This design was run with a modified .lib file in place of the original IHP SG13G2 PDK's. Gate delays, capacitances and power were changed (see the excerpt below), so these are not the results of the original IHP SG13G2. The PDK's .lef, .gds and wire RC files are unchanged.

`src/rtl/pipe_pkg.sv`:
```
// Shared pipeline definitions: bubble payload, IF/ID field offsets
// and the stage-register occupancy encoding.
package pipe_pkg;

    localparam logic [31:0] NOP = 32'h0000_0000;

    localparam int INSTR_LSB = 32;
    localparam int PC_LSB    = 0;

    typedef enum logic [1:0] {
        ST_EMPTY = 2'd0,
        ST_MAIN  = 2'd1,
        ST_FULL  = 2'd2
    } stage_st_e;

    // The encoding doubles as the entry count.
    function automatic logic [1:0] st_occ(input stage_st_e s);
        return 2'(s);
    endfunction

endpackage

```
`src/rtl/pipe_skid_entry.sv`:
```
// One payload holding register with load and clear-to-bubble.
// Clear has priority over load.
module pipe_skid_entry #(
    parameter int          W       = 64,
    parameter logic [W-1:0] RST_VAL = '0
) (
    input  logic         clk,
    input  logic         rst_n,
    input  logic         load,
    input  logic         clear,
    input  logic [W-1:0] d,
    output logic [W-1:0] q
);

    always_ff @(posedge clk) begin
        if (!rst_n) begin
            q <= RST_VAL;
        end else if (clear) begin
            q <= RST_VAL;
        end else if (load) begin
            q <= d;
        end
    end

endmodule

```
`src/rtl/pipe_stage_reg.sv`:
```
// Handshaked pipeline-stage register with stall, flush-to-bubble,
// optional skid entry and a saturating flush-kill counter.
module pipe_stage_reg
    import pipe_pkg::*;
#(
    parameter int               DATA_W     = 64,
    parameter int               SKID       = 1,
    parameter logic [DATA_W-1:0] BUBBLE_VAL = DATA_W'(NOP),
    parameter int               CNT_W      = 16
) (
    input  logic              clk,
    input  logic              rst_n,
    input  logic              in_valid,
    output logic              in_ready,
    input  logic [DATA_W-1:0] in_data,
    output logic              out_valid,
    input  logic              out_ready,
    output logic [DATA_W-1:0] out_data,
    input  logic              stall,
    input  logic              flush,
    output logic [1:0]        occ,
    output logic [CNT_W-1:0]  kill_cnt
);

    stage_st_e state_q;
    stage_st_e state_d;

    logic              out_valid_q;
    logic              accept;
    logic              pop;
    logic              main_ld;
    logic              main_clr;
    logic              skid_ld;
    logic              skid_clr;
    logic              from_skid;
    logic              flush_kill;
    logic [DATA_W-1:0] main_d;
    logic [DATA_W-1:0] skid_q;
    logic [CNT_W-1:0]  kill_q;

    assign accept = in_valid && in_ready;
    assign pop    = out_valid_q && out_ready && !stall;
    assign main_d = from_skid ? skid_q : in_data;

    always_comb begin
        state_d   = state_q;
        main_ld   = 1'b0;
        main_clr  = 1'b0;
        skid_ld   = 1'b0;
        skid_clr  = 1'b0;
        from_skid = 1'b0;
        if (flush) begin
            state_d  = ST_EMPTY;
            main_clr = 1'b1;
            skid_clr = 1'b1;
        end else begin
            unique case (state_q)
                ST_EMPTY: begin
                    if (accept) begin
                        state_d = ST_MAIN;
                        main_ld = 1'b1;
                    end
                end
                ST_MAIN: begin
                    if (accept && pop) begin
                        main_ld = 1'b1;
                    end else if (accept) begin
                        // Only reachable with a skid entry.
                        state_d = ST_FULL;
                        skid_ld = 1'b1;
                    end else if (pop) begin
                        state_d = ST_EMPTY;
                    end
                end
                ST_FULL: begin
                    if (pop) begin
                        state_d   = ST_MAIN;
                        main_ld   = 1'b1;
                        from_skid = 1'b1;
                        skid_clr  = 1'b1;
                    end
                end
                default: begin
                    state_d = ST_EMPTY;
                end
            endcase
        end
    end

    always_ff @(posedge clk) begin
        if (!rst_n) begin
            state_q     <= ST_EMPTY;
            out_valid_q <= 1'b0;
        end else begin
            state_q     <= state_d;
            out_valid_q <= (state_d != ST_EMPTY);
        end
    end

    assign out_valid = out_valid_q;
    assign occ       = st_occ(state_q);

    pipe_skid_entry #(
        .W       (DATA_W),
        .RST_VAL (BUBBLE_VAL)
    ) u_main (
        .clk   (clk),
        .rst_n (rst_n),
        .load  (main_ld),
        .clear (main_clr),
        .d     (main_d),
        .q     (out_data)
    );

    generate
        if (SKID != 0) begin : g_skid
            logic in_ready_q;

            always_ff @(posedge clk) begin
                if (!rst_n) begin
                    in_ready_q <= 1'b1;
                end else begin
                    in_ready_q <= (state_d != ST_FULL);
                end
            end

            assign in_ready = in_ready_q;

            pipe_skid_entry #(
                .W       (DATA_W),
                .RST_VAL (BUBBLE_VAL)
            ) u_skid (
                .clk   (clk),
                .rst_n (rst_n),
                .load  (skid_ld),
                .clear (skid_clr),
                .d     (in_data),
                .q     (skid_q)
            );
        end else begin : g_noskid
            logic unused_skid;

            assign in_ready    = !out_valid_q || (out_ready && !stall);
            assign skid_q      = BUBBLE_VAL;
            assign unused_skid = skid_ld | skid_clr;
        end
    endgenerate

    // A flush counts only when it actually destroys a beat.
    assign flush_kill = flush && ((state_q != ST_EMPTY) || accept);

    always_ff @(posedge clk) begin
        if (!rst_n) begin
            kill_q <= '0;
        end else if (flush_kill && (kill_q != '1)) begin
            kill_q <= kill_q + CNT_W'(1);
        end
    end

    assign kill_cnt = kill_q;

endmodule

```
`config.mk`:
```
export PLATFORM = ihp-sg13g2
export DESIGN_NAME = pipe_stage_reg
export DESIGN_NICKNAME = d
export VERILOG_FILES = /design/src/rtl/pipe_pkg.sv /design/src/rtl/pipe_skid_entry.sv /design/src/rtl/pipe_stage_reg.sv
export SDC_FILE = /design/constraint.sdc
export NUM_CORES = 1
export LEC_CHECK = 0
export ABC_CLOCK_PERIOD_IN_PS = 1400
export BUFFER_PORTS_ARGS = -buffer_cell sg13g2_buf_4
export CAP_MARGIN = 20
export CORE_AREA = 20 20 186 189
export CTS_CLUSTER_SIZE = 7
export DETAILED_ROUTE_END_ITERATION = 10
export DIE_AREA = 0 0 206 209
export LIB_FILES = /design/modified/sg13g2_stdcell_typ_1p20V_25C.lib
export MAX_ROUTING_LAYER = Metal4
export PLACE_DENSITY = 0.77
export SLEW_MARGIN = 20
export SYNTH_ARGS = -nofsm -noshare
export SYNTH_HDL_FRONTEND = slang
export SYNTH_HIERARCHICAL = 1
export SYNTH_SLANG_ARGS = --single-unit
```
`constraint.sdc`:
```
create_clock -name clk -period 1.4 [get_ports clk]
set_input_delay 0.14 -clock clk [delete_from_list [all_inputs] [get_ports clk]]
set_output_delay 0.14 -clock clk [all_outputs]
set_load 0.02 [all_outputs]
```
`ihp-sg13g2_excerpts/config.mk`:
```
# From ihp-sg13g2/config.mk (excerpt)
# A value set with ?= is a default, which the design's own settings replace.
export DONT_USE_CELLS += \
sg13g2_lgcp_1 \
sg13g2_sighold \
sg13g2_slgcp_1 \
sg13g2_dfrbp_2
export IO_PLACER_V ?= Metal2
export IO_PLACER_H ?= Metal3
export MIN_ROUTING_LAYER    ?= Metal2
export MAX_ROUTING_LAYER    ?= Metal5
```
`ihp-sg13g2_excerpts/tech.lef`:
```
# From ihp-sg13g2/lef/sg13g2_tech.lef (excerpt)
LAYER Metal2
  TYPE ROUTING ;
  DIRECTION VERTICAL ;
  PITCH 0.48 ;
  WIDTH 0.20 ;
END Metal2
LAYER Metal3
  TYPE ROUTING ;
  DIRECTION HORIZONTAL ;
  PITCH 0.42 ;
  WIDTH 0.20 ;
END Metal3
LAYER Metal4
  TYPE ROUTING ;
  DIRECTION VERTICAL ;
  PITCH 0.48 ;
  WIDTH 0.20 ;
END Metal4
LAYER Metal5
  TYPE ROUTING ;
  DIRECTION HORIZONTAL ;
  PITCH 0.42 ;
  WIDTH 0.20 ;
END Metal5
# From ihp-sg13g2/lef/sg13g2_stdcell.lef (excerpt)
SITE CoreSite
  CLASS CORE ;
  SIZE 0.48 BY 3.78 ;
END CoreSite
```
`ihp-sg13g2_excerpts/setRC.tcl`:
```
# From ihp-sg13g2/setRC.tcl (excerpt)
# kohm/um and pF/um, for estimates until the routed wires are extracted.
set_layer_rc -layer Metal2 -resistance 2.53519E-03 -capacitance 1.69121E-04
set_layer_rc -layer Metal3 -resistance 1.54329E-03 -capacitance 1.82832E-04
set_layer_rc -layer Metal4 -resistance 6.31424E-04 -capacitance 1.66454E-04
set_layer_rc -layer Metal5 -resistance 6.84051E-04 -capacitance 8.57431E-05
set_wire_rc -signal -resistance 2.07259E-03 -capacitance 1.73072E-04
set_wire_rc -clock -resistance 2.48603E-03 -capacitance 1.44812E-04
```
`ihp-sg13g2_excerpts/modified/cells.lib`:
```
/* modified .lib: these are not the original PDK's values */
/* An excerpt, not the whole library; the values are the modified ones that the flow read. Cells:
   for some kinds of gate, the type with the most total area after synthesis of run 1. It also
   covers part of the worst setup path after layout of run 1. Some of that path's arcs have their
   delay table, with only the index points near the path's slews and loads. The other tables are
   samples, cut to their first index points. Everything else is left out. */
/* /design/modified/sg13g2_stdcell_typ_1p20V_25C.lib (modified) */
library (sg13g2_stdcell_typ_1p20V_25C) {
  delay_model : table_lookup;
  capacitive_load_unit (1,pf);
  leakage_power_unit : "1pW";
  time_unit : "1ns";
  voltage_unit : "1V";
  nom_voltage : 1.2;
  power_lut_template (POWER_7x7ds1) {
    variable_1 : input_transition_time;
    variable_2 : total_output_net_capacitance;
  }
  lu_table_template (TIMING_DELAY_7x7ds1) {
    variable_1 : input_net_transition;
    variable_2 : total_output_net_capacitance;
  }
  power_lut_template (passive_POWER_7x1ds1) {
    variable_1 : input_transition_time;
  }
  cell (sg13g2_a21oi_2) {
    area : 14.5152;
    cell_leakage_power : 217.499;
    pin (Y) {
      direction : "output";
      function : "!((A1*A2)+B1)";
      max_capacitance : 0.6;
      timing () {
        related_pin : "A2";
        timing_sense : negative_unate;
        timing_type : combinational;
        cell_fall (TIMING_DELAY_7x7ds1) {
          index_1 ("0.0186, 0.0966");
          index_2 ("0.001, 0.0468");
          values ( \
            "0.0439831, 0.148959", \
            "0.0741965, 0.189337" \
          );
        }
      }
      internal_power () {
        related_pin : "B1";
        rise_power (POWER_7x7ds1) {
          index_1 ("0.0186, 0.0966, 0.174");
          index_2 ("0.001, 0.0468, 0.078");
          values ( \
            "0.00250273, 0.00307849, 0.00303157", \
            "0.00249499, 0.00282945, 0.00279963", \
            "0.00275921, 0.0026915, 0.00277449" \
          );
        }
      }
    }
    pin (A1) {
      direction : "input";
      capacitance : 0.00621995;
    }
    pin (A2) {
      direction : "input";
      capacitance : 0.0065059;
    }
    pin (B1) {
      direction : "input";
      capacitance : 0.00603492;
    }
  }
  cell (sg13g2_and2_1) {
    area : 9.072;
    cell_leakage_power : 132.106;
    pin (X) {
      direction : "output";
      function : "(A*B)";
      max_capacitance : 0.3;
      timing () {
        related_pin : "A";
        timing_sense : positive_unate;
        timing_type : combinational;
        cell_rise (TIMING_DELAY_7x7ds1) {
          index_1 ("0.0186, 0.0966, 0.174");
          index_2 ("0.001, 0.0234");
          values ( \
            "0.053701, 0.109416", \
            "0.0797746, 0.136278", \
            "0.0968849, 0.154058" \
          );
        }
      }
    }
    pin (A) {
      direction : "input";
      capacitance : 0.0021866;
    }
    pin (B) {
      direction : "input";
      capacitance : 0.00218106;
    }
  }
  cell (sg13g2_buf_16) {
    area : 45.36;
    cell_leakage_power : 1274.56;
    pin (X) {
      direction : "output";
      function : "A";
      max_capacitance : 4.8;
      timing () {
        related_pin : "A";
        timing_sense : positive_unate;
        timing_type : combinational;
        cell_rise (TIMING_DELAY_7x7ds1) {
          index_1 ("0.0186, 0.0966, 0.174");
          index_2 ("0.001, 0.3744");
          values ( \
            "0.0537308, 0.124744", \
            "0.0898656, 0.162025", \
            "0.113305, 0.1874" \
          );
        }
      }
    }
    pin (A) {
      direction : "input";
      capacitance : 0.0165384;
    }
  }
  cell (sg13g2_buf_8) {
    area : 23.5872;
    pin (X) {
      direction : "output";
      function : "A";
      max_capacitance : 2.4;
      timing () {
        related_pin : "A";
        timing_sense : positive_unate;
        timing_type : combinational;
        cell_rise (TIMING_DELAY_7x7ds1) {
          index_1 ("0.0186, 0.0966");
          index_2 ("0.001, 0.1872, 0.312");
          values ( \
            "0.0536356, 0.123563, 0.165675", \
            "0.0899314, 0.160987, 0.202956" \
          );
        }
      }
    }
    pin (A) {
      direction : "input";
      capacitance : 0.00830881;
    }
  }
  cell (sg13g2_dfrbpq_1) {
    area : 48.9888;
    cell_leakage_power : 684.091;
    pin (Q) {
      direction : "output";
      function : "IQ";
      max_capacitance : 0.3;
    }
    pin (CLK) {
      direction : "input";
      capacitance : 0.00268659;
      internal_power () {
        rise_power (passive_POWER_7x1ds1) {
          index_1 ("0.0186, 0.0966");
          values ( \
            "0.010384, 0.0100209" \
          );
        }
      }
    }
    pin (D) {
      direction : "input";
      capacitance : 0.00137703;
    }
    pin (RESET_B) {
      direction : "input";
      capacitance : 0.00493406;
    }
    ff (IQ,IQN) {
      clear : "RESET_B'";
      clocked_on : "CLK";
      next_state : "D";
    }
  }
  cell (sg13g2_dfrbpq_2) {
    area : 50.8032;
    pin (Q) {
      direction : "output";
      function : "IQ";
      max_capacitance : 0.6;
      timing () {
        related_pin : "CLK";
        timing_sense : non_unate;
        timing_type : rising_edge;
        cell_rise (TIMING_DELAY_7x7ds1) {
          index_1 ("0.0186, 0.0966");
          index_2 ("0.001, 0.0468");
          values ( \
            "0.179203, 0.255992", \
            "0.21938, 0.29616" \
          );
        }
      }
    }
    pin (CLK) {
      direction : "input";
      capacitance : 0.00269569;
    }
    pin (D) {
      direction : "input";
      capacitance : 0.00138058;
    }
    pin (RESET_B) {
      direction : "input";
      capacitance : 0.0049768;
    }
    ff (IQ,IQN) {
      clear : "RESET_B'";
      clocked_on : "CLK";
      next_state : "D";
    }
  }
  cell (sg13g2_inv_1) {
    area : 5.4432;
    cell_leakage_power : 54.1828;
    pin (Y) {
      direction : "output";
      function : "!(A)";
      max_capacitance : 0.3;
      timing () {
        related_pin : "A";
        timing_sense : negative_unate;
        timing_type : combinational;
        cell_rise (TIMING_DELAY_7x7ds1) {
          index_1 ("0.0186, 0.0966");
          index_2 ("0.001, 0.0234, 0.039");
          values ( \
            "0.0150122, 0.0619747, 0.09354", \
            "0.0290784, 0.0929867, 0.12581" \
          );
        }
      }
    }
    pin (A) {
      direction : "input";
      capacitance : 0.00289612;
    }
  }
  cell (sg13g2_mux2_1) {
    area : 18.144;
    cell_leakage_power : 280.826;
    pin (X) {
      direction : "output";
      function : "(!S*A0)+(S*A1)";
      max_capacitance : 0.3;
      timing () {
        related_pin : "A1";
        timing_sense : positive_unate;
        timing_type : combinational;
        cell_fall (TIMING_DELAY_7x7ds1) {
          index_1 ("0.0966, 0.174, 0.3294, 0.6408");
          index_2 ("0.001, 0.0234");
          values ( \
            "0.127388, 0.202393", \
            "0.151172, 0.22828", \
            "0.18666, 0.269076", \
            "0.236652, 0.329388" \
          );
        }
      }
      internal_power () {
        related_pin : "S";
        rise_power (POWER_7x7ds1) {
          index_1 ("0.0186, 0.0966, 0.174");
          index_2 ("0.001, 0.0234, 0.039");
          values ( \
            "0.00753372, 0.00784962, 0.00787244", \
            "0.00745791, 0.00775779, 0.00780626", \
            "0.00743201, 0.00767313, 0.00772425" \
          );
        }
      }
    }
    pin (A0) {
      direction : "input";
      capacitance : 0.00239127;
    }
    pin (A1) {
      direction : "input";
      capacitance : 0.00248076;
    }
    pin (S) {
      direction : "input";
      capacitance : 0.00434327;
    }
  }
  cell (sg13g2_nand2b_1) {
    area : 9.072;
    cell_leakage_power : 163.345;
    pin (Y) {
      direction : "output";
      function : "!(!A_N*B)";
      max_capacitance : 0.3;
    }
    pin (A_N) {
      direction : "input";
      capacitance : 0.00183859;
    }
    pin (B) {
      direction : "input";
      capacitance : 0.0024808;
    }
  }
  cell (sg13g2_nand3b_1) {
    area : 12.7008;
    pin (Y) {
      direction : "output";
      function : "!(!A_N*B*C)";
      max_capacitance : 0.3;
      timing () {
        related_pin : "C";
        timing_sense : negative_unate;
        timing_type : combinational;
        cell_fall (TIMING_DELAY_7x7ds1) {
          index_1 ("0.0186, 0.0966");
          index_2 ("0.001, 0.0234, 0.039");
          values ( \
            "0.0614394, 0.200237, 0.295317", \
            "0.0869261, 0.23149, 0.327079" \
          );
        }
      }
    }
    pin (A_N) {
      direction : "input";
      capacitance : 0.0018225;
    }
    pin (B) {
      direction : "input";
      capacitance : 0.00243793;
    }
    pin (C) {
      direction : "input";
      capacitance : 0.00245167;
    }
  }
  cell (sg13g2_nor2_1) {
    area : 7.2576;
    cell_leakage_power : 61.3634;
    pin (Y) {
      direction : "output";
      function : "!(A+B)";
      max_capacitance : 0.3;
      timing () {
        related_pin : "A";
        timing_sense : negative_unate;
        timing_type : combinational;
        cell_rise (TIMING_DELAY_7x7ds1) {
          index_1 ("0.0186, 0.0966");
          index_2 ("0.001, 0.0234");
          values ( \
            "0.04027, 0.166", \
            "0.0629862, 0.195878" \
          );
        }
      }
    }
    pin (A) {
      direction : "input";
      capacitance : 0.00273661;
    }
    pin (B) {
      direction : "input";
      capacitance : 0.00262715;
    }
  }
  cell (sg13g2_o21ai_1) {
    area : 9.072;
    cell_leakage_power : 130.439;
    pin (Y) {
      direction : "output";
      function : "!((A1+A2)*B1)";
      max_capacitance : 0.3;
      timing () {
        related_pin : "A1";
        timing_sense : negative_unate;
        timing_type : combinational;
        cell_rise (TIMING_DELAY_7x7ds1) {
          index_1 ("0.0186, 0.0966, 0.174");
          index_2 ("0.001, 0.0234, 0.039");
          values ( \
            "0.0581521, 0.194555, 0.287956", \
            "0.082953, 0.222748, 0.316395", \
            "0.0990791, 0.246876, 0.340865" \
          );
        }
      }
    }
    pin (A1) {
      direction : "input";
      capacitance : 0.00273096;
    }
    pin (A2) {
      direction : "input";
      capacitance : 0.00270589;
    }
    pin (B1) {
      direction : "input";
      capacitance : 0.0025998;
    }
  }
  cell (sg13g2_or2_1) {
    area : 9.072;
    cell_leakage_power : 157.406;
    pin (X) {
      direction : "output";
      function : "(A+B)";
      max_capacitance : 0.3;
      timing () {
        related_pin : "B";
        timing_sense : positive_unate;
        timing_type : combinational;
        cell_fall (TIMING_DELAY_7x7ds1) {
          index_1 ("0.0186, 0.0966, 0.174");
          index_2 ("0.001, 0.0234, 0.039");
          values ( \
            "0.073974, 0.129684, 0.16052", \
            "0.10146, 0.157914, 0.18903", \
            "0.120955, 0.178711, 0.210027" \
          );
        }
      }
    }
    pin (A) {
      direction : "input";
      capacitance : 0.00199969;
    }
    pin (B) {
      direction : "input";
      capacitance : 0.00186067;
    }
  }
  cell (sg13g2_tiehi) {
    area : 7.2576;
    cell_leakage_power : 91.7444;
    pin (L_HI) {
      direction : "output";
      function : "1";
    }
  }
  cell (sg13g2_xnor2_1) {
    area : 14.5152;
    cell_leakage_power : 274.621;
    pin (Y) {
      direction : "output";
      function : "!(A^B)";
      max_capacitance : 0.3;
      timing () {
        related_pin : "A";
        timing_sense : non_unate;
        timing_type : combinational;
        cell_rise (TIMING_DELAY_7x7ds1) {
          index_1 ("0.0186, 0.0966, 0.174");
          index_2 ("0.001, 0.0234");
          values ( \
            "0.041885, 0.14354", \
            "0.0630921, 0.168309", \
            "0.0762663, 0.189703" \
          );
        }
      }
    }
    pin (A) {
      direction : "input";
      capacitance : 0.00579044;
    }
    pin (B) {
      direction : "input";
      capacitance : 0.00524096;
    }
  }
}
```
(results with the modified .lib)
Word level (Yosys, flattened, before mapping) --
Index checks and enable logic that the tools add are counted. Widths: inputs -> output; s select.
Word-level totals: flip-flop bits (word level) 148, bits of input ports 70, word-level logic and storage cells 45
Cells by class: $add $sub $neg 1, eq/ne operators 4, mux-type cells 20, bitwise logic cells 1, reduce and logical (&&, ||, !) cells 13
Operators by type and width (count):
- $mux 64 | 1
- $add 16x1->16 const B | 1
- $ne 16x16->1 const B | 1
- $mux 2 | 6
- $mux 1 | 11
- $logic_and 1x1->1 | 6
- $pmux 2 s3 | 1
- $reduce_bool 2->1 | 2
- $reduce_or 2->1 | 2
- $pmux 1 s3 | 1
- $eq 2x1->1 const B | 1
- $eq 2x2->1 const B | 1
- $logic_not 2->1 | 1
- $ne 2x2->1 const B | 1
- $logic_not 1->1 | 1
- $logic_or 1x1->1 | 1
- $not 1->1 | 1

Logic depth before layout (Yosys ltp) --
Gate-level depths: netlist of run 1.
depth in word-level cells 8, gate-level depth with buffers 9, depth with buffers taken out 6

Hierarchy --
The synthesis of run 1 kept the hierarchy.
By module, submodules not included:
- pipe_skid_entry | instances 2, cells an instance 279, area an instance 5593.8 um2
- pipe_stage_reg | instances 1, cells an instance 192, area an instance 3215.1 um2

Worst setup path after synthesis of run 1 --
OpenSTA, ideal clock, no wires.
path kind reg2reg, start point reg out_valid_q, in the netlist out_valid, end point reg u_main.q[54], setup time 130 ps, arrival time 1140 ps, path slack 130 ps, cell stages (with the launch flop) 10, clock period less this slack 1270 ps, cells stage by stage dfrbpq_1 nand3b_1 buf_2 mux2_1 or2_1 a21oi_1 buf_8 buf_4 nand2b_1 a21oi_2
On the way: word-level cells in the longest chain between the ends 6, elaborated cells between the ends (all ways) 10
Ends and longest elaborated chain:
- from (decl) | RTL line pipe_stage_reg.sv:28 | logic out_valid_q;
- from (signal assigned) | RTL line pipe_stage_reg.sv:96 | out_valid_q <= (state_d != ST_EMPTY);
- $logic_and 1x1->1 (*) (2 in series) | RTL line pipe_stage_reg.sv:42 | assign pop = out_valid_q && out_ready && !stall;
- $logic_and 1x1->1 | RTL line pipe_stage_reg.sv:65 | if (accept && pop) begin
- $mux 1 | RTL line pipe_stage_reg.sv:65
- $pmux 1 s3 (*) | RTL line pipe_stage_reg.sv:57 | unique case (state_q)
- $mux 1 (*) | RTL line pipe_stage_reg.sv:52 | if (flush) begin
- via main_ld | RTL line pipe_stage_reg.sv:31 | logic main_ld;
- to (signal assigned) | RTL line pipe_skid_entry.sv:17 | q <= RST_VAL;
- to (signal assigned) | RTL line pipe_skid_entry.sv:19 | q <= RST_VAL;
- to (signal assigned) | RTL line pipe_skid_entry.sv:21 | q <= d;
- to (decl) | RTL line pipe_skid_entry.sv:12 | output logic [W-1:0] q
Mark *: on every way through the listed nets, which the timed path passes. The rest lies on a longest branch. A chain may end at the register's enable or synchronous reset.

Final worst setup path of run 1 --
start point reg out_valid_q, in the netlist out_valid, end point reg u_main.q[1]
The elaborated chain is that of the path after synthesis.

Cells and area after synthesis of run 1, for the excerpt's cell types --
Instances and area:
- dfrbpq_1 | count 148, area of all instances 7250.3 um2
- a21oi_2 | count 120, area of all instances 1741.8 um2
- mux2_1 | count 66, area of all instances 1197.5 um2
- nand2b_1 | count 130, area of all instances 1179.4 um2
- buf_16 | count 12, area of all instances 544.3 um2
- xnor2_1 | count 13, area of all instances 188.7 um2
- buf_8 | count 6, area of all instances 141.5 um2
- nor2_1 | count 16, area of all instances 116.1 um2
- o21ai_1 | count 5, area of all instances 45.4 um2
- inv_1 | count 7, area of all instances 38.1 um2
- and2_1 | count 3, area of all instances 27.2 um2
- tiehi | count 3, area of all instances 21.8 um2
- or2_1 | count 2, area of all instances 18.1 um2
- nand3b_1 | count 1, area of all instances 12.7 um2
- types not in the excerpt (17) | count 218, area of all instances 1879.7 um2
- total | count 750, area of all instances 14402.7 um2

Cell delays on the worst setup path of the routed design of run 1 --
With extracted wires. A load is pins plus wire; the timer also models wire resistance, so a delay can differ from the table's value at that load.
Launch: path kind reg2reg, clock arrival at the launching flip-flop 0.3423 ns
Arcs:
- dfrbpq_2 | pins CLK to Q, transitions rise to rise, input wire delay 0.0000 ns, input slew 0.0230 ns, fanout 2, load capacitance 0.0105 pF, arc delay 0.1973 ns
- nand3b_1 | pins C to Y, transitions rise to fall, input wire delay 0.0001 ns, input slew 0.0380 ns, fanout 4, load capacitance 0.0236 pF, arc delay 0.2089 ns
- mux2_1 | pins A1 to X, transitions fall to fall, input wire delay 0.0006 ns, input slew 0.2171 ns, fanout 1, load capacitance 0.0084 pF, arc delay 0.1868 ns
- or2_1 | pins B to X, transitions fall to fall, input wire delay 0.0001 ns, input slew 0.0541 ns, fanout 2, load capacitance 0.0131 pF, arc delay 0.1167 ns
- a21oi_2 | pins A1 to Y, transitions fall to rise, input wire delay 0.0002 ns, input slew 0.0490 ns, fanout 1, load capacitance 0.0130 pF, arc delay 0.0957 ns
- buf_8 | pins A to X, transitions rise to rise, input wire delay 0.0002 ns, input slew 0.0871 ns, fanout 8, load capacitance 0.0834 pF, arc delay 0.1157 ns
- buf_16 | pins A to X, transitions rise to rise, input wire delay 0.0024 ns, input slew 0.0531 ns, fanout 7, load capacitance 0.0460 pF, arc delay 0.0781 ns
- buf_16 | pins A to X, transitions rise to rise, input wire delay 0.0008 ns, input slew 0.0253 ns, fanout 4, load capacitance 0.0316 pF, arc delay 0.0625 ns
- buf_16 | pins A to X, transitions rise to rise, input wire delay 0.0008 ns, input slew 0.0210 ns, fanout 8, load capacitance 0.0279 pF, arc delay 0.0599 ns
- nand2b_1 | pins A_N to Y, transitions rise to rise, input wire delay 0.0004 ns, input slew 0.0200 ns, fanout 1, load capacitance 0.0085 pF, arc delay 0.0761 ns
- a21oi_2 | pins A2 to Y, transitions rise to fall, input wire delay 0.0001 ns, input slew 0.0524 ns, fanout 1, load capacitance 0.0035 pF, arc delay 0.0631 ns
At the end point: arrival time 1.6088 ns, data required time 1.6132 ns, path slack 0.0044 ns

(results with the modified .lib)
==> qor.csv, run 1 <==
stage;metric;value;unit
floorplanning;die width;206;um
grt;initial antenna violation count;0;
worst_setup_path;R2R Path End;u_main/q[1]$_SDFFE_PP0P_;
clock_tree;clock tree buffer depth;3;
worst_setup_path;Reg-to-Reg Start;out_valid$_SDFF_PN0_;
clock_tree;H-tree depth;5;
yosys;Mapped Area;14400;sq um
timing;setup violators final;0;
floorplanning;Initial Util;52.29;%
timing;max-slew violations;0;
place;Port Buffers;153;
timing;crit share post-route;99.69;%
pwr;leakage power total;815.5;nW
routing;vias per cell;5.186;
routing;Metal4 wire length;950;um
floorplanning;area of the core;27540;sq um
worst_setup_path;CP max FO;8;
worst_setup_path;r2r setup slk;4;ps
clock_tree;CTS root buffer;buf_8;
place;DPL Wire Length;20.41;mm
pwr;Peak VDD IR;0.008250;V
routing;DRT Metal2 WL;15.68;mm
final_layout;Layout area overhead;45.23;%
worst_setup_path;Worst Reg-to-Reg Cells;10;
job;Max-cap violations;0;
min_path;hold path endpoint;out_valid$_SDFF_PN0_;
worst_setup_path;critical path, cell by cell;nand3b_1, mux2_1, or2_1, a21oi_2, buf_8, buf_16, buf_16, buf_16, nand2b_1, a21oi_2;
final_layout;Final Util;75.94;%
final_layout;most common cell after layout, fill and taps aside;buf_4;
worst_setup_path;CP max-delay cell;nand3b_1;
timing;max-fanout violation count;1;
yosys;post-synthesis cell type count;31;
grt;vias in the first global route;6857;
timing;Slew @ Worst Pin;296.7;ps
grt;largest net degree at the start of global routing;17;
routing;DRC;0;
grt;all-layer global routing usage;12.37;%
clock_tree;Worst-path clk slew;20;ps
timing;total negative slack;0;ps
status;status;finished with violations;
pwr;total power;9.929;mW
pwr;Cell Pwr Density;474.7;nW/um^2
worst_setup_path;crit-path most repeated cell;buf_16;
place;Final GP Congestion;0.6367;
worst_setup_path;nature of the critical path endpoint;flop;
final_layout;most frequent cells in the layout;buf_4, tiehi, dfrbpq_1, nand2b_1, a21oi_2;
timing;final worst slack;4.373;ps
worst_setup_path;Largest stage delay, worst path;210;ps
clock_tree;CTS tree;done;
yosys;syn avg cell area;19.20;sq um
timing;Tmin final;1396;ps
routing;DRT Wirelength;29.00;mm
worst_setup_path;kind of cell adding the most delay to the critical path;simple AND/OR/NAND/NOR gates;
timing;Highest Clock Rate;716.5;MHz
routing;wire length on Metal3;12.37;mm
timing;worst hold slack;68.61;ps
timing;RSZ-0062 raised after global routing;yes;
floorplanning;num rows;44;
yosys;total of warnings raised by yosys;5;
yosys;Yosys reg bits;148;
grt;total gr overflow;0;
status;failing checks;fanout limit;
final_layout;fin nets;1285;
min_path;HP Start;flush;
place;DP Area;17730;sq um
final_layout;Final Cell Area;20920;sq um
routing;post-route ant nets;0;
routing;Routed wire per std cell;23.67;um
routing;DR iter-0 viols;255;
min_path;Hold WC Path Type;input pin to flop;
worst_setup_path;CP arrival;1610;ps
place;DP Worst Slack;-97.01;ps
floorplanning;die height;209;um
floorplanning;tap cell count;0;
final_layout;Antenna Cells;0;
floorplanning;die area;43050;sq um
floorplanning;num ports;154;
worst_setup_path;WP data required;1610;ps
min_path;Worst Hold Depth;3;
timing;Setup Skew;4.730;ps
routing;Vias;6353;
clock_tree;Skew-Pair Late Insertion Delay;350;ps
timing;max_slew headroom;88.17;%
routing;first drt pass iteration count;4;
yosys;sequential element share of the synthesized area;50.34;%
worst_setup_path;WS Path Type;flop to flop;
worst_setup_path;CP startpoint kind;flop;
yosys;most common flop cell mapped by yosys;dfrbpq_1;
timing;Final Hold Vio Count;0;
grt;first-pass GRT wire length;45.01;mm
place;Post-Place Cells;1092;
clock_tree;Sink Count;148;
final_layout;share of cells above drive strength 1;33.80;%
clock_tree;CTS Buf Count;49;
routing;uppermost layer routed;Metal4;
final_layout;non-filler instance count after layout;1225;
yosys;Syn Inst Count;750;
worst_setup_path;worst path bufs/invs;4;
## where the power goes
group	total (mW)	switching, mW	internal (mW)
Combinational	0.687	0.354	0.332
Clock	3.77	1.45	2.32
Sequential	5.48	0.0235	5.45
Total	9.93	1.82	8.10
## timing repair
item | in CTS | in global routing
resized for setup | 10 | 64
hold buffers | 65 | 0
hold endpoints to repair | 66 | 0
setup buffers | 3 | 5
setup endpoints to repair | 60 | 113
pin swaps | 2 | 13
## sequential cells by signal, indices dropped and copies added (netlist names)
register and flops:
g_skid.u_skid/q 64, u_main/q 64, kill_cnt 16, occ 2, in_ready 1, out_valid 1
## tightest hold or removal path: stages
cell and delay (ps):
buf_4 90, nor2_1 80, and2_1 70
## area by class of cell
cell class	instances	area, sq um
clock buffers	49	1504
flip-flops and latches	148	7252
multi-input cells	540	6149
repair buffers	321	4834
tie cells	148	1074
inverters	7	38.10
fillers	1076	6626
clock inverters	12	65.32
## synth_stat cells (5+ instances only)
cell type	number	area (sq um)
buf_4	12	174.2
dfrbpq_1	148	7250
nand2b_1	130	1179
nand2_1	136	987.0
buf_2	20	181.4
o21ai_1	5	45.36
nand3_1	6	54.43
a21oi_2	120	1742
nor2_1	16	116.1
inv_1	7	38.10
buf_8	6	141.5
xnor2_1	13	188.7
buf_16	12	544.3
mux2_1	66	1198
nor4_1	8	87.09
nand4_1	6	65.32
a21oi_1	11	99.79
nor3_1	6	54.43
## per-layer routing
layer	vias up	GRT usage [%]
Metal5	-	-
Metal4	0	0.3573
Metal1	3418	-
Metal3	102	13.61
Metal2	2833	22.82
## worst max path at each step
| stage | start | end | slack, ps | cells after the start |
|---|---|---|---|---|
| after floorplan | out_valid$_SDFF_PN0_ | u_main/q[54]$_SDFFE_PP0P_ | 130 | 9 |
| after CTS | out_valid$_SDFF_PN0_ | u_main/q[5]$_SDFFE_PP0P_ | 6 | 10 |
| after detailed placement | stall | u_main/q[5]$_SDFFE_PP0P_ | -100 | 11 |
| final | out_valid$_SDFF_PN0_ | u_main/q[1]$_SDFFE_PP0P_ | 4 | 10 |
| after global routing | out_valid$_SDFF_PN0_ | u_main/q[5]$_SDFFE_PP0P_ | -80 | 10 |
| after global placement | stall | u_main/q[53]$_SDFFE_PP0P_ | 20 | 9 |
## cells by family (layout without fill, tap and decap cells)
kind of cell           Yosys count  after routing  share of synthesized area (%)
other                            3            148                         0.1512
flip-flops                     148            148                          50.34
AO/OA/AOI/OAI                  137            137                          13.19
AND/OR/NAND/NOR                324            324                          19.10
buffers and inverters           59            389                          7.596
multiplexers                    66             66                          8.314
XOR/XNOR                        13             13                          1.310
Note: power is estimated with default switching activity, not from simulation.
==> run 2: changes to the inputs <==
--- a/config.mk
+++ b/config.mk
@@ -6,15 +6,15 @@
 export NUM_CORES = 1
 export LEC_CHECK = 0
 export ABC_CLOCK_PERIOD_IN_PS = 1400
-export BUFFER_PORTS_ARGS = -buffer_cell sg13g2_buf_4
 export CAP_MARGIN = 20
-export CORE_AREA = 20 20 186 189
+export CORE_AREA = 20 20 206 172
 export CTS_CLUSTER_SIZE = 7
 export DETAILED_ROUTE_END_ITERATION = 10
-export DIE_AREA = 0 0 206 209
+export DIE_AREA = 0 0 226 192
+export DONT_BUFFER_PORTS = 1
 export LIB_FILES = /design/modified/sg13g2_stdcell_typ_1p20V_25C.lib
 export MAX_ROUTING_LAYER = Metal4
-export PLACE_DENSITY = 0.77
+export PLACE_DENSITY = 0.7
 export SLEW_MARGIN = 20
 export SYNTH_ARGS = -nofsm -noshare
 export SYNTH_HDL_FRONTEND = slang
(results with the modified .lib)
==> qor.csv, run 2 (synthesized netlist as in run 1, its figures left out) <==
stage;metric;value;unit;change
final_layout;share of cells above drive strength 1;23.76;%;-10 points
pwr;P_sw;1.792;mW;-1.7%
routing;DRT Wirelength;29.72;mm;+2.5%
grt;first-pass GRT wire length;45.45;mm;+0.96%
pwr;clock power share;38.4;%;+0.5 points
place;Final GP Congestion;0.6776;;+6.4%
timing;Slew @ Worst Pin;332.9;ps;+36.21 ps
pwr;Logic pwr share;5.5;%;-1.4 points
grt;vias in the first global route;6446;;-6.0%
floorplanning;die height;192;um;-8.1%
routing;post-route ant nets;0;;unchanged
clock_tree;clock tree buffer depth;3;;unchanged
min_path;HP Start;in_data[60];;
pwr;Cell Pwr Density;524.1;nW/um^2;+10%
routing;DRC;0;;unchanged
grt;largest net degree at the start of global routing;17;;unchanged
status;status;finished with violations;;
min_path;Worst Hold Depth;3;;unchanged
place;Port Buffers;0;;-100%
worst_setup_path;CP max FO;6;;-2
floorplanning;num rows;39;;-11%
clock_tree;CTS tree;done;;
worst_setup_path;R2R Path End;u_main/q[59]$_SDFFE_PP0P_;;
timing;Highest Clock Rate;720.4;MHz;+0.54%
grt;total gr overflow;0;;unchanged
routing;Vias;6003;;-5.5%
worst_setup_path;Reg-to-Reg Start;out_valid$_SDFF_PN0_;;
clock_tree;CTS Buf Count;49;;unchanged
worst_setup_path;CP startpoint kind;flop;;
worst_setup_path;nature of the critical path endpoint;flop;;
routing;first drt pass iteration count;4;;unchanged
place;DPL Wire Length;21.29;mm;+4.3%
routing;DR iter-0 viols;282;;+11%
routing;Routed wire per std cell;27.27;um;+15%
min_path;hold path endpoint;u_main/q[60]$_SDFFE_PP0P_;;
place;Post-Place Cells;951;;-13%
floorplanning;die area;43390;sq um;+0.79%
grt;initial antenna violation count;0;;unchanged
timing;RSZ-0062 raised after global routing;yes;;
timing;Tmin final;1388;ps;-7.457 ps
final_layout;non-filler instance count after layout;1090;;-11%
clock_tree;Skew-Pair Late Insertion Delay;350;ps;about the same
pwr;sw frac;18.26;%;-0.11 points
floorplanning;Initial Util;52.59;%;+0.30 points
min_path;Hold WC Path Type;input pin to flop;;
grt;all-layer global routing usage;12.58;%;+0.21 points
timing;max-fanout violation count;1;;unchanged
pwr;sequential share of power;56.1;%;+1.0 points
clock_tree;CTS root buffer;buf_8;;
job;Max-cap violations;0;;unchanged
status;failing checks;fanout limit;;
worst_setup_path;WP data required;1610;ps;about the same
timing;crit share post-route;99.16;%;-0.53 points
worst_setup_path;r2r setup slk;10;ps;about the same
clock_tree;Worst-path clk slew;30;ps;about the same
worst_setup_path;WS Path Type;flop to flop;;
worst_setup_path;Worst Reg-to-Reg Cells;9;;-1
pwr;Peak VDD IR;0.007441;V;-9.8%
floorplanning;tap cell count;0;;unchanged
floorplanning;num ports;154;;unchanged
timing;max_slew headroom;86.72;%;-1.4 points
final_layout;Antenna Cells;0;;unchanged
pwr;internal power;8.023;mW;-1.0%
clock_tree;H-tree depth;5;;unchanged
final_layout;Layout area overhead;30.05;%;
pwr;leakage power total;964.8;nW;+18%
final_layout;most frequent cells in the layout;dfrbpq_1, tiehi, nand2b_1, a21oi_2, nand2_1;;
clock_tree;Sink Count;148;;unchanged
final_layout;Final Util;68.40;%;-7.5 points
timing;setup violators final;0;;unchanged
timing;Setup Skew;7.034;ps;+2.303 ps
floorplanning;die width;226;um;+9.7%
floorplanning;area of the core;27380;sq um;-0.57%
worst_setup_path;CP arrival;1600;ps;about the same
final_layout;fin nets;1150;;-11%
timing;max-slew violations;0;;unchanged
routing;vias per cell;5.507;;+6.2%
timing;Final Hold Vio Count;0;;unchanged
## run 2: cell types whose count changed in the layout (fill, tap and decap cells not counted), moves of 2 or more
cell           before  now
buf_4             156    8
buf_1              45   61
buf_8              65   50
buf_2              17   24
dlygate4sd3_1      65   68
buf_16             22   24
## run 2: per-layer routing
metal / routed length, um / share of wire [%] / track usage, % / up-vias
Metal4: 495 / 1.7 / 0.2364 / 0
Metal1: - / - / - / 3143
Metal3: 12980 / 44 / 14.56 / 91
Metal5: 0 / 0 / - / -
Metal2: 16240 / 55 / 22.34 / 2769
## run 2: per-stage QoR
stage | hold WS (ps) | power [mW] | instance area [sq um] | TNS, ps | worst slack [ps]
6_report | 23.80 | 9.816 | 18730 | 0 | 11.83
5_1_grt | 3.117 | 10.13 | 18730 | -1831 | -78.64
3_5_place_dp | 225.4 | 5.912 | 15410 | -2199 | -128.2
2_1_floorplan | 221.8 | 5.868 | 15460 | 0 | 129.9
4_1_cts | 1.343 | 9.783 | 18160 | 0 | 1.340
3_3_place_gp | 225.3 | 5.900 | 15400 | -392.4 | -48.05
## run 2: area by class of cell
| class | count | area [sq um] |
|---|---|---|
| inverters | 7 | 38.10 |
| repair buffers | 186 | 2651 |
| fillers | 1248 | 8655 |
| tie cells | 148 | 1074 |
| clock inverters | 12 | 65.32 |
| multi-input cells | 540 | 6147 |
| flip-flops and latches | 148 | 7250 |
| clock buffers | 49 | 1504 |
## run 2: power by group through the flow
| stage | sequential (mW) | combinational (mW) | clock, mW |
|---|---|---|---|
| 2_1_floorplan | 5.54 | 0.332 | 0 |
| 5_1_grt | 5.51 | 0.592 | 4.03 |
| 3_3_place_gp | 5.54 | 0.356 | 0 |
| 6_report | 5.50 | 0.541 | 3.77 |
| 4_1_cts | 5.50 | 0.462 | 3.82 |
| 3_5_place_dp | 5.55 | 0.366 | 0 |
## run 2: timing repair
action	CTS	global route
setup buffers	6	5
hold buffers	67	1
endpoints found under the hold margin	76	1
gates resized for setup	12	77
setup endpoints to repair	92	111
pin swaps	1	31
## run 2: worst max path at each step
| stage | start | end | slack (ps) | cells after the start |
|---|---|---|---|---|
| 4_1_cts | out_valid$_SDFF_PN0_ | u_main/q[27]$_SDFFE_PP0P_ | 1 | 9 |
| 2_1_floorplan | out_valid$_SDFF_PN0_ | u_main/q[54]$_SDFFE_PP0P_ | 130 | 9 |
| 5_1_grt | out_valid$_SDFF_PN0_ | u_main/q[44]$_SDFFE_PP0P_ | -80 | 8 |
| 6_report | out_valid$_SDFF_PN0_ | u_main/q[59]$_SDFFE_PP0P_ | 10 | 9 |
| 3_5_place_dp | out_valid$_SDFF_PN0_ | g_skid.u_skid/q[58]$_SDFFE_PP0P_ | -130 | 10 |
| 3_3_place_gp | out_valid$_SDFF_PN0_ | g_skid.u_skid/q[27]$_SDFFE_PP0P_ | -50 | 9 |
## run 2: critical path, stage by stage, from the launching register on
cell,delay [ps]
dfrbpq_1,190
nand3b_1,190
buf_2,140
nor3_2,130
buf_4,150
buf_1,110
buf_1,80
mux2_1,150
nand2_1,60
a21oi_2,60
==> run 3: changes to the inputs <==
--- a/config.mk
+++ b/config.mk
@@ -5,7 +5,7 @@
 export SDC_FILE = /design/constraint.sdc
 export NUM_CORES = 1
 export LEC_CHECK = 0
-export ABC_CLOCK_PERIOD_IN_PS = 1400
+export ABC_CLOCK_PERIOD_IN_PS = 1200
 export CAP_MARGIN = 20
 export CORE_AREA = 20 20 206 172
 export CTS_CLUSTER_SIZE = 7
@@ -14,7 +14,7 @@
 export DONT_BUFFER_PORTS = 1
 export LIB_FILES = /design/modified/sg13g2_stdcell_typ_1p20V_25C.lib
 export MAX_ROUTING_LAYER = Metal4
-export PLACE_DENSITY = 0.7
+export PLACE_DENSITY = 0.73
 export SLEW_MARGIN = 20
 export SYNTH_ARGS = -nofsm -noshare
 export SYNTH_HDL_FRONTEND = slang
==> constraint.sdc (replaced) <==
create_clock -name clk -period 1.2 [get_ports clk]
set_input_delay 0.12 -clock clk [delete_from_list [all_inputs] [get_ports clk]]
set_output_delay 0.12 -clock clk [all_outputs]
set_load 0.02 [all_outputs]
(results with the modified .lib)
==> qor.csv, run 3 (synthesized netlist as in run 1, its figures left out) <==
stage;metric;value;unit;change
timing;final worst slack;-125.6;ps;-137.4 ps
clock_tree;H-tree depth;5;;unchanged
routing;vias per cell;5.425;;-1.5%
final_layout;fin nets;1189;;+3.4%
final_layout;Final Cell Area;20640;sq um;+10%
floorplanning;die area;43390;sq um;unchanged
status;status;finished with violations;;
worst_setup_path;R2R Path End;u_main/q[52]$_SDFFE_PP0P_;;
final_layout;Antenna Cells;0;;unchanged
routing;DR iter-0 viols;326;;+16%
floorplanning;Initial Util;52.59;%;unchanged
timing;Final Hold Vio Count;0;;unchanged
grt;total gr overflow;0;;unchanged
routing;post-route ant nets;0;;unchanged
routing;Metal4 wire length;388;um;-22%
pwr;Peak VDD IR;0.01017;V;+37%
final_layout;most frequent cells in the layout;tiehi, dfrbpq_1, nand2b_1, a21oi_2, nand2_2;;
timing;max-slew violations;0;;unchanged
worst_setup_path;Worst Reg-to-Reg Cells;10;;+1
worst_setup_path;CP startpoint kind;flop;;
place;DP Area;15960;sq um;+3.6%
worst_setup_path;r2r setup slk;-130;ps;-140 ps
grt;vias in the first global route;6334;;-1.7%
final_layout;Layout area overhead;43.31;%;
pwr;leakage power total;847.3;nW;-12%
min_path;Worst Hold Depth;3;;unchanged
timing;max_slew headroom;89.76;%;+3.0 points
worst_setup_path;Setup crit start;out_valid$_SDFF_PN0_;;
routing;Vias;6125;;+2.0%
worst_setup_path;WS Path Type;flop to flop;;
timing;Setup Skew;5.844;ps;-1.190 ps
routing;DRC;0;;unchanged
timing;Tmin final;1326;ps;-62.56 ps
routing;DRT Metal2 WL;17.10;mm;+5.3%
timing;Slew @ Worst Pin;256.7;ps;-76.11 ps
routing;wire length on Metal3;12.39;mm;-4.5%
routing;Routed wire per std cell;26.47;um;-2.9%
min_path;hold path endpoint;u_main/q[56]$_SDFFE_PP0P_;;
status;failing checks;fanout limit, setup timing;;
clock_tree;CTS Buf Count;49;;unchanged
floorplanning;num ports;154;;unchanged
floorplanning;die width;226;um;unchanged
clock_tree;Sink Count;148;;unchanged
floorplanning;tap cell count;0;;unchanged
grt;first-pass GRT wire length;43.90;mm;-3.4%
clock_tree;Worst-path clk slew;30;ps;about the same
final_layout;share of cells above drive strength 1;33.39;%;+9.6 points
worst_setup_path;CP max FO;8;;+2
floorplanning;area of the core;27380;sq um;unchanged
routing;first drt pass iteration count;4;;unchanged
timing;max-fanout violation count;1;;unchanged
place;DPL Wire Length;20.39;mm;-4.2%
timing;crit share post-route;110.5;%;+11 points
clock_tree;CTS root buffer;buf_8;;
job;Max-cap violations;0;;unchanged
floorplanning;num rows;39;;unchanged
final_layout;fill cell count;1039;;-17%
routing;DRT Wirelength;29.88;mm;+0.53%
timing;RSZ-0062 raised after global routing;yes;;
clock_tree;CTS tree;done;;
min_path;HP Start;in_data[56];;
pwr;Cell Pwr Density;561.3;nW/um^2;+7.1%
worst_setup_path;nature of the critical path endpoint;flop;;
place;DP Worst Slack;-349.0;ps;-220.8 ps
floorplanning;die height;192;um;unchanged
worst_setup_path;WP data required;1410;ps;-200 ps
min_path;Hold WC Path Type;input pin to flop;;
grt;initial antenna violation count;0;;unchanged
final_layout;most common cell after layout, fill and taps aside;tiehi;;
timing;total negative slack;-8263;ps;-8263 ps
worst_setup_path;Reg-to-Reg Start;out_valid$_SDFF_PN0_;;
worst_setup_path;CP arrival;1540;ps;-60 ps
clock_tree;Skew-Pair Late Insertion Delay;350;ps;about the same
place;Final GP Congestion;0.6471;;-4.5%
clock_tree;clock tree buffer depth;3;;unchanged
grt;all-layer global routing usage;12.16;%;-0.42 points
grt;largest net degree at the start of global routing;17;;unchanged
timing;Highest Clock Rate;754.4;MHz;+4.7%
place;Port Buffers;0;;unchanged
timing;setup violators final;122;;+122
[run 3: cell count changes in the layout (fill, tap and decap cells not counted), moves of 5 or more]
cell           delta
nand2_1          -65
nand2_2          +65
buf_16           +26
buf_8            +13
buf_1             -8
dlygate4sd3_1     +8
a21oi_1           -5
a21oi_2           +5
[run 3: worst max-delay path by stage]
| stage | cells past startpoint | to |
|---|---|---|
| after floorplan | 7 | u_main/q[10]$_SDFFE_PP0P_ |
| after global placement | 7 | u_main/q[16]$_SDFFE_PP0P_ |
| after detailed placement | 11 | u_main/q[18]$_SDFFE_PP0P_ |
| after CTS | 10 | u_main/q[18]$_SDFFE_PP0P_ |
| after global routing | 10 | u_main/q[12]$_SDFFE_PP0P_ |
| final | 10 | u_main/q[52]$_SDFFE_PP0P_ |
[run 3: what timing repair did]
action                                 4_1_cts  5_1_grt
gates cloned                                 0        0
resized for setup                           25      180
pin swaps                                   13       81
hold buffers                                67        9
endpoints found under the hold margin      126        9
setup endpoints to repair                  120      141
setup buffers                                5       20
[run 3: cell type report]
class                   instances  area [sq um]  share of cell area (%)
flip-flops and latches        148          7252                   35.14
multi-input cells             540          6476                   31.37
repair buffers                225          4231                   20.50
clock buffers                  49          1504                   7.287
tie cells                     148          1074                   5.204
clock inverters                12         65.32                  0.3165
inverters                       7         38.10                  0.1846
[run 3: routing by layer]
layer,global-route usage (%),vias up,part of all wire (%)
Metal5,-,-,0
Metal4,0,0,1.3
Metal3,13.77,82,41
Metal2,22.22,2796,57
Metal1,-,3247,-
[run 3: worst max-delay path, cell delays in order (launching register included)]
cell and delay (ps):
dfrbpq_2 190, nand3b_1 170, buf_1 110, nor3_2 100
buf_2 110, buf_8 80, buf_16 80, buf_1 80
mux2_1 160, nand2_1 60, a21oi_2 50
[run 3: power breakdown]
group | total, mW | switching [mW] | internal, mW
logic | 0.729 | 0.382 | 0.347
clock network | 4.44 | 1.73 | 2.71
registers | 6.42 | 0.0565 | 6.36
[run 3: per-stage QoR]
step	total power [mW]	utilization, %	hold WS [ps]	cells
global route	11.95	75.37	-3.538	1129
global placement	6.937	58.19	208.5	965
finish	11.59	75.37	13.66	1129
detailed placement	6.946	58.29	214.1	969
CTS	11.53	68.79	0.1343	1101
floorplan	6.847	-	201.8	895
